==> src/rtl/mem_request_arbiter.sv <==
// Grant FSM sharing one single-ported RAM between instruction fetch and data accesses.
// Optional ARB_STATS_EN adds completion and stall counters (icnt, dcnt, stallcnt).
module mem_request_arbiter #(
  parameter int ADDR_W     = 32,
  parameter int DATA_W     = 32,
  parameter int STARVE_MAX = 4
) (
  input  logic              CLK,
  input  logic              nRST,
  input  logic              iREN,
  input  logic [ADDR_W-1:0] iaddr,
  output logic              iwait,
  output logic [DATA_W-1:0] iload,
  input  logic              dREN,
  input  logic              dWEN,
  input  logic [ADDR_W-1:0] daddr,
  input  logic [DATA_W-1:0] dstore,
  output logic              dwait,
  output logic [DATA_W-1:0] dload,
  output logic              ramREN,
  output logic              ramWEN,
  output logic [ADDR_W-1:0] ramaddr,
  output logic [DATA_W-1:0] ramstore,
  input  logic [DATA_W-1:0] ramload,
  input  logic [1:0]        ramstate
`ifdef ARB_STATS_EN
  ,
  output logic [31:0]       icnt,
  output logic [31:0]       dcnt,
  output logic [31:0]       stallcnt
`endif
);

  localparam int          SC_W       = $clog2(STARVE_MAX + 1);
  localparam logic [1:0]  RAM_ACCESS = 2'd2;
  localparam logic [SC_W-1:0] SC_MAX = SC_W'(STARVE_MAX);

  typedef enum logic [1:0] {IDLE, IGNT, DGNT} state_t;

  state_t          r_state;
  state_t          w_next_state;
  logic [SC_W-1:0] r_starve_cnt;
  logic            w_dreq;
  logic            w_access;
  logic            w_icomp;
  logic            w_dcomp;

  assign w_dreq   = dREN | dWEN;
  assign w_access = (ramstate == RAM_ACCESS);
  // A completion needs the granted requester to still be asking; otherwise it is an abort.
  assign w_icomp  = (r_state == IGNT) & iREN & w_access;
  assign w_dcomp  = (r_state == DGNT) & w_dreq & w_access;

  assign iload = ramload;
  assign dload = ramload;

  always_ff @(posedge CLK or negedge nRST) begin
    if (!nRST) r_state <= IDLE;
    else       r_state <= w_next_state;
  end

  always_comb begin
    w_next_state = r_state;
    ramREN       = 1'b0;
    ramWEN       = 1'b0;
    ramaddr      = '0;
    ramstore     = '0;
    iwait        = ~w_icomp;
    dwait        = ~w_dcomp;
    case (r_state)
      IDLE: begin
        if (w_dreq && iREN)  w_next_state = (r_starve_cnt == SC_MAX) ? IGNT : DGNT;
        else if (w_dreq)     w_next_state = DGNT;
        else if (iREN)       w_next_state = IGNT;
      end
      IGNT: begin
        ramREN  = iREN;
        ramaddr = iaddr;
        if (!iREN || w_icomp) w_next_state = IDLE;
      end
      DGNT: begin
        ramaddr  = daddr;
        ramstore = dstore;
        ramWEN   = dWEN;
        ramREN   = dREN & ~dWEN;
        if (!w_dreq || w_dcomp) w_next_state = IDLE;
      end
      default: w_next_state = IDLE;
    endcase
  end

  // Counts data wins while fetch waits; saturates so fetch is forced at STARVE_MAX.
  always_ff @(posedge CLK or negedge nRST) begin
    if (!nRST)                                  r_starve_cnt <= '0;
    else if (!iREN || w_icomp)                  r_starve_cnt <= '0;
    else if (w_dcomp && r_starve_cnt != SC_MAX) r_starve_cnt <= r_starve_cnt + SC_W'(1);
  end

`ifdef ARB_STATS_EN
  logic [31:0] r_icnt;
  logic [31:0] r_dcnt;
  logic [31:0] r_stallcnt;

  always_ff @(posedge CLK or negedge nRST) begin
    if (!nRST) begin
      r_icnt     <= '0;
      r_dcnt     <= '0;
      r_stallcnt <= '0;
    end else begin
      if (w_icomp) r_icnt <= r_icnt + 32'd1;
      if (w_dcomp) r_dcnt <= r_dcnt + 32'd1;
      if ((iREN | w_dreq) && !(w_icomp | w_dcomp)) r_stallcnt <= r_stallcnt + 32'd1;
    end
  end

  assign icnt     = r_icnt;
  assign dcnt     = r_dcnt;
  assign stallcnt = r_stallcnt;
`endif

endmodule

==> config.mk <==
export PLATFORM = ihp-sg13g2
export DESIGN_NAME = mem_request_arbiter
export DESIGN_NICKNAME = d
export VERILOG_FILES = /design/src/rtl/mem_request_arbiter.sv
export SDC_FILE = /design/constraint.sdc
export NUM_CORES = 1
export LEC_CHECK = 0
export BUFFER_PORTS_ARGS = -buffer_cell sg13g2_buf_2
export CAP_MARGIN = 0
export CORE_MARGIN = 20
export CORE_UTILIZATION = 28
export CTS_CLUSTER_DIAMETER = 200
export DETAILED_ROUTE_END_ITERATION = 10
export PLACE_DENSITY = 0.94
export SYNTH_ARGS = -nofsm -noshare
export SYNTH_HDL_FRONTEND = slang
export SYNTH_SLANG_ARGS = --single-unit
==> constraint.sdc <==
create_clock -name CLK -period 0.98 [get_ports CLK]
set_input_delay 0.147 -clock CLK [delete_from_list [all_inputs] [get_ports CLK]]
set_output_delay 0.147 -clock CLK [all_outputs]
set_load 0.005 [all_outputs]
==> out/results.ini, run 1 <==
[timing]
fin_skew_ns=0.00325
fmax_mhz=940
post-route-period-util_pct=109
slew_headroom_pct=93.6
drv_fanout=0
hold_viol=0
finalMaxSlewViolations=0
worstMarginPinSlew_ns=0.161
rsz0062_at_grt=true
setup-violations-final=64
tns_ns=-2.72
fin_crit_ns=1.06
holdWs_ns=0.200
setup_ws_ns=-0.0839

[clocking]
cts_sinks=5
cts_inserted_buffers=3
cts_tree=done
cts_buffer_depth=2
clkTransAtPathRegs_ns=0.03
cts_root_buf=buf_4
cts_htree_levels=1
insertion_delay_ns=0.16

[critical_path]
r2r_start=r_state[1]
cp-start-kind=flip-flop
worstPathArrival_ns=0.92
crit_fanout=7
crit_start=r_state[1]
worstSetupPathType=flip-flop to output pin
crit_required_ns=0.83
cp-end-kind=output pin

[outcome]
violations=negative setup slack
outcome=finished, violations left

[routing]
vias=1704
vias_per_cell=4.90
drc=0
metal2_length_um=5760
avgRoutedWirePerCell_um=27.3
wl_metal3_um=3580
routed_wl_um=9500
drt_iter0_drc=63
wl_metal4_um=160
first_pass_iters=4
ant_nets=0

[final_layout]
postLayoutCellArea_um2=3670
antenna_cells=0
area_growth_pct=76.8
drive_above_1_share_pct=57.8
final_net_count=484
nFillCells=457

[yosys]
yosys_warnings=1
synth_top_cell_by_area=buf_1
yosys-top-cells-area=buf_1, a22oi_1, and2_1
yosysTopAreaCellShare_pct=23.8
ys_ff_latch=5
synth-seq-area-share_pct=11.8
syn-cell-area_um2=2070
synthTopCellsByCount=buf_1, and2_1, inv_1, a22oi_1, buf_2
synth_cell_type_count=23
syn_inst=219
yosysMostFrequentCell=buf_1
synth_area_per_cell_um2=9.47
synth_flop_cell=dfrbpq_1
syn_nets=354

[die]
die_area_um2=15900
start_util_pct=29.2
fp.dieW_um=126
die_h_um=126
coreArea_um2=7110
core.rowCount=22
io_pins=267
tap_cells=0

[placed_design]
gp_congestion=0.612
dp_hpwl_um=8500
placed_area_um2=3330
port_buffers=170
dp_slack_ns=0.0350

[global_route]
grt_pass1_vias=1745
antenna_found_initial=0
grt_max_degree=9
grtUsageTotal_pct=7.64
grt-ovfl-total=0
grt_pass1_wl_um=13200

[power]
seqPwrFrac_pct=11.3
p_int_uw=1960
ir_drop_mv=5.53
pwr-share-comb_pct=83.0
pwr_density_cell_nw_per_um2=825
p_sw_uw=1060
finalPower_uw=3020
clock_power_share_pct=5.7
switching_share_pct=35.1
leakage_uw=0.247

[job]
maxCapViolCount=0

[min_path]
hold_class=input pin to asynchronous set/reset pin

## cell families after synthesis
kind of cell / count (synthesis) / share of synthesized area (%)
AO/OA/AOI/OAI: 43 / 22.0
AND/OR/NAND/NOR: 56 / 25.0
buffers and inverters: 112 / 38.5
flip-flops: 5 / 11.8
multiplexers: 3 / 2.63
## path summary, 6_finish.rpt
check | depth (start not counted) | slack, ns | end
setup reg to reg | 6 | 0.07 | r_starve_cnt[0]
min in group CLK | 4 | 0.29 | r_state[0]
setup / recovery | 7 | -0.08 | ramaddr[14]
max in group asynchronous | 1 | 0.76 | r_starve_cnt[2]
hold reg to reg | 3 | 0.42 | r_starve_cnt[2]
hold / removal | 1 | 0.20 | r_state[1]
## registers in the layout, indices dropped and copies added (netlist names)
| signal | cells |
|---|---|
| r_starve_cnt | 3 |
| r_state | 2 |
## per-stage QoR
step | cells | util (%)
final | 348 | 51.6
after global routing | 348 | 51.6
after CTS | 347 | 51.3
after detailed placement | 339 | 46.8
after global placement | 339 | 46.8
after floorplan | 219 | -
## routing by layer
metal	part of all wire (%)	track usage, %	vias up
Metal5	0	0	-
Metal4	1.7	0.479	0
Metal3	38	10.7	42
Metal2	61	20.7	760
Metal1	-	-	902
## placed cells by master, fill, tap and decap left out, types with 2 or more instances in the layout
| cell | synthesis | routed |
|---|---|---|
| buf_8 | 2 | 15 |
| buf_2 | 8 | 175 |
| buf_16 | 0 | 3 |
| nor2b_1 | 3 | 2 |
| nor2_1 | 2 | 2 |
| and2_1 | 34 | 34 |
| dfrbpq_1 | 5 | 3 |
| inv_1 | 34 | 35 |
| nand4_1 | 3 | 3 |
| nand2b_1 | 3 | 3 |
| buf_4 | 0 | 3 |
| o21ai_1 | 3 | 3 |
| dfrbpq_2 | 0 | 2 |
| nand2_1 | 4 | 4 |
| buf_1 | 68 | 10 |
| a21oi_1 | 6 | 6 |
| a22oi_1 | 32 | 32 |
| mux2_1 | 3 | 3 |
| nor2b_2 | 2 | 3 |
## power groups by stage
stage          Clock (µW)  Sequential [µW]  Combinational (µW)
6_report              173              343                2510
4_1_cts               175              343                2470
3_3_place_gp            0              340                1950
3_5_place_dp            0              344                2000
5_1_grt               188              345                2690
2_1_floorplan           0              348                 979
## worst max-delay path: stages, from the launching register on
cell and delay, ns:
dfrbpq_2 0.18, nor2b_2 0.15, buf_8 0.12, buf_8 0.07, buf_1 0.07, a22oi_1 0.06, inv_1 0.04, buf_2 0.07
## layout make-up
class                      instances  area, µm²  share of cell area [%]
multi-input combinational        102       1030                    28.2
timing repair buffer             203       2150                    58.6
sequential                         5        249                    6.78
inverter                          34        185                    5.05
clock inverter                     1       5.44                   0.148
clock buffer                       3       43.5                    1.19
## repair_timing
item,4_1_cts,5_1_grt
hold buffers,0,0
setup endpoints to repair,65,68
resized for setup,28,3
setup buffers,4,1
pin swaps,31,13
(Power assumes the default switching activity.)
==> run 2, diff against run 1 <==
CAP_MARGIN = 20   (was 0)
CORE_MARGIN = not set   (was 20)
GPL_TIMING_DRIVEN = 0   (was not set)
==> out/results.ini, run 2 (synthesis results as in run 1) <==
[final_layout]
drive_above_1_share_pct=56.2  ; -1.5 points
area_growth_pct=144
multi_input_area_um2=1040  ; +0.53%
antenna_cells=0  ; unchanged
fin_cells=482  ; +39%
final-seq-area_um2=249  ; unchanged
final_common_cell=buf_2
nFillCells=331  ; -28%
largest_register_ffs=3  ; unchanged
regMostFlops=r_starve_cnt
largestRegisters=r_starve_cnt: 3 flops, r_state: 2 flops
final_cell_mix=buf_2, buf_1, inv_1
final_net_count=618  ; +28%
utilization_pct=71.3  ; +20 points

[routing]
drc=0  ; unchanged
wl_metal3_um=5620  ; +57%
metal2_length_um=7730  ; +34%
ant_nets=0  ; unchanged
wl_metal4_um=593  ; +270%
first_pass_iters=4  ; unchanged
avgRoutedWirePerCell_um=29.0  ; +6.0%
vias_per_cell=4.93  ; +0.67%
drt_iter0_drc=111  ; +76%
routed_wl_um=14000  ; +47%
vias=2376  ; +39%

[timing]
post-route-period-util_pct=121  ; +12 points
hold_viol=0  ; unchanged
rsz0062_at_grt=true
fmax_mhz=844  ; -10%
finalMaxSlewViolations=0  ; unchanged
worstMarginPinSlew_ns=0.184  ; +0.0227 ns
fin_skew_ns=0.00457  ; +0.00132 ns
holdWs_ns=0.206  ; +0.00627 ns
setup-violations-final=68  ; +6.3%
fin_crit_ns=1.18  ; +0.121 ns
slew_headroom_pct=92.7  ; -0.90 points
setup_ws_ns=-0.204  ; -0.121 ns
drv_fanout=0  ; unchanged

[die]
core.rowCount=22  ; unchanged
die_area_um2=14700  ; -7.8%
tap_cells=0  ; unchanged
coreArea_um2=7110  ; unchanged
fp.dieW_um=121  ; -4.0%
die_h_um=121  ; -4.0%
start_util_pct=29.2  ; unchanged
io_pins=267  ; unchanged

[clocking]
cts_sinks=5  ; unchanged
cts_tree=done
cts_root_buf=buf_4
hold_buffers=0  ; unchanged
insertion_delay_ns=0.16  ; about the same
cts_inserted_buffers=3  ; unchanged
cts_buffer_depth=2  ; unchanged
clkTransAtPathRegs_ns=0.03  ; about the same
cts_htree_levels=1  ; unchanged

[placed_design]
dp_cells=465  ; +37%
port_buffers=233  ; +37%
dp_slack_ns=-0.384  ; -0.419 ns
gp_congestion=0.650  ; +6.2%
dp_hpwl_um=11300  ; +33%

[power]
leakage_uw=0.191  ; -23%
ir_drop_mv=5.97  ; +8.0%
pwr_density_cell_nw_per_um2=782  ; -5.2%

[global_route]
grtUsageTotal_pct=11.7  ; +4.1 points
grt_max_degree=9  ; unchanged
grt_pass1_vias=2284  ; +31%
grt-ovfl-total=0  ; unchanged
grt_pass1_wl_um=18400  ; +40%
antenna_found_initial=0  ; unchanged

[outcome]
outcome=finished, violations left
violations=negative setup slack

[critical_path]
slowest_delay_ns=0.19  ; about the same
worstSetupPathType=flip-flop to output pin
critPathTopFamily=buffers and inverters
cp-end-kind=output pin
cp_num_buf_inv=6  ; +1
crit_required_ns=0.83  ; about the same
crit_fanout=6  ; -1
path_cells=nor2b_2, buf_8, buf_16, buf_16, buf_8, a22oi_1, inv_1, buf_2
worst-path-stages=8  ; +1
crit_slowest_cell=dfrbpq_2
worstPathArrival_ns=1.04  ; +0.12 ns
cp-start-kind=flip-flop
r2r_cells=7  ; +1

[job]
maxCapViolCount=0  ; unchanged

[min_path]
hold_class=input pin to asynchronous set/reset pin

==> run 2: final timing paths <==
kind                                  from         endpoint  slack (ns)
setup / recovery                r_state[1]      ramaddr[31]       -0.20
hold / removal                        nRST       r_state[0]        0.21
setup reg to reg                r_state[1]  r_starve_cnt[0]       -0.04
hold reg to reg            r_starve_cnt[2]  r_starve_cnt[2]        0.44
max in group asynchronous             nRST  r_starve_cnt[0]        0.75
min in group CLK               ramstate[0]  r_starve_cnt[1]        0.30
==> run 2: area by class of cell <==
type                            count  share of cell area [%]
Buffer                             77                    16.5
Clock buffer                        3                   0.859
Clock inverter                      1                   0.107
Inverter                           34                    3.65
Multi-Input combinational cell    102                    20.5
Sequential cell                     5                    4.91
Timing Repair Buffer              260                    53.4
==> run 2: stage by stage <==
| stage | TNS, ns | total power, µW | area, µm² |
|---|---|---|---|
| finish | -10.48 | 3960 | 5070 |
| global placement | -2.01 | 2330 | 4190 |
| floorplan | 0 | 1330 | 2070 |
| CTS | -9.82 | 3660 | 4920 |
| global route | -13.87 | 4170 | 5070 |
| detailed placement | -18.98 | 2460 | 4280 |
==> run 2: worst register-to-register path, stage by stage, from the launching register on <==
cell	delay [ns]
dfrbpq_2	0.19
nor2b_2	0.13
buf_8	0.10
buf_8	0.07
buf_8	0.06
nand3_1	0.10
buf_2	0.11
mux2_1	0.13
==> run 2: repair_timing <==
| item | 4_1_cts | 5_1_grt |
|---|---|---|
| gates cloned | 0 | 0 |
| pin swaps | 19 | 23 |
| setup buffers | 14 | 2 |
| resized for setup | 53 | 15 |
| endpoints found under the setup margin | 69 | 71 |
==> run 2: metal layers <==
layer / global-route usage (%) / part of all wire [%] / vias to the layer above
Metal4: 0.846 / 4.2 / 2
Metal3: 16.9 / 40 / 100
Metal1: - / - / 1177
Metal2: 30.8 / 55 / 1097
Metal5: 0 / 0.029 / -
==> run 2: power by group <==
part / internal (µW) / switching [µW]
clock: 115 / 60.6
sequential: 329 / 18.8
combinational: 2180 / 1270
total: 2620 / 1340
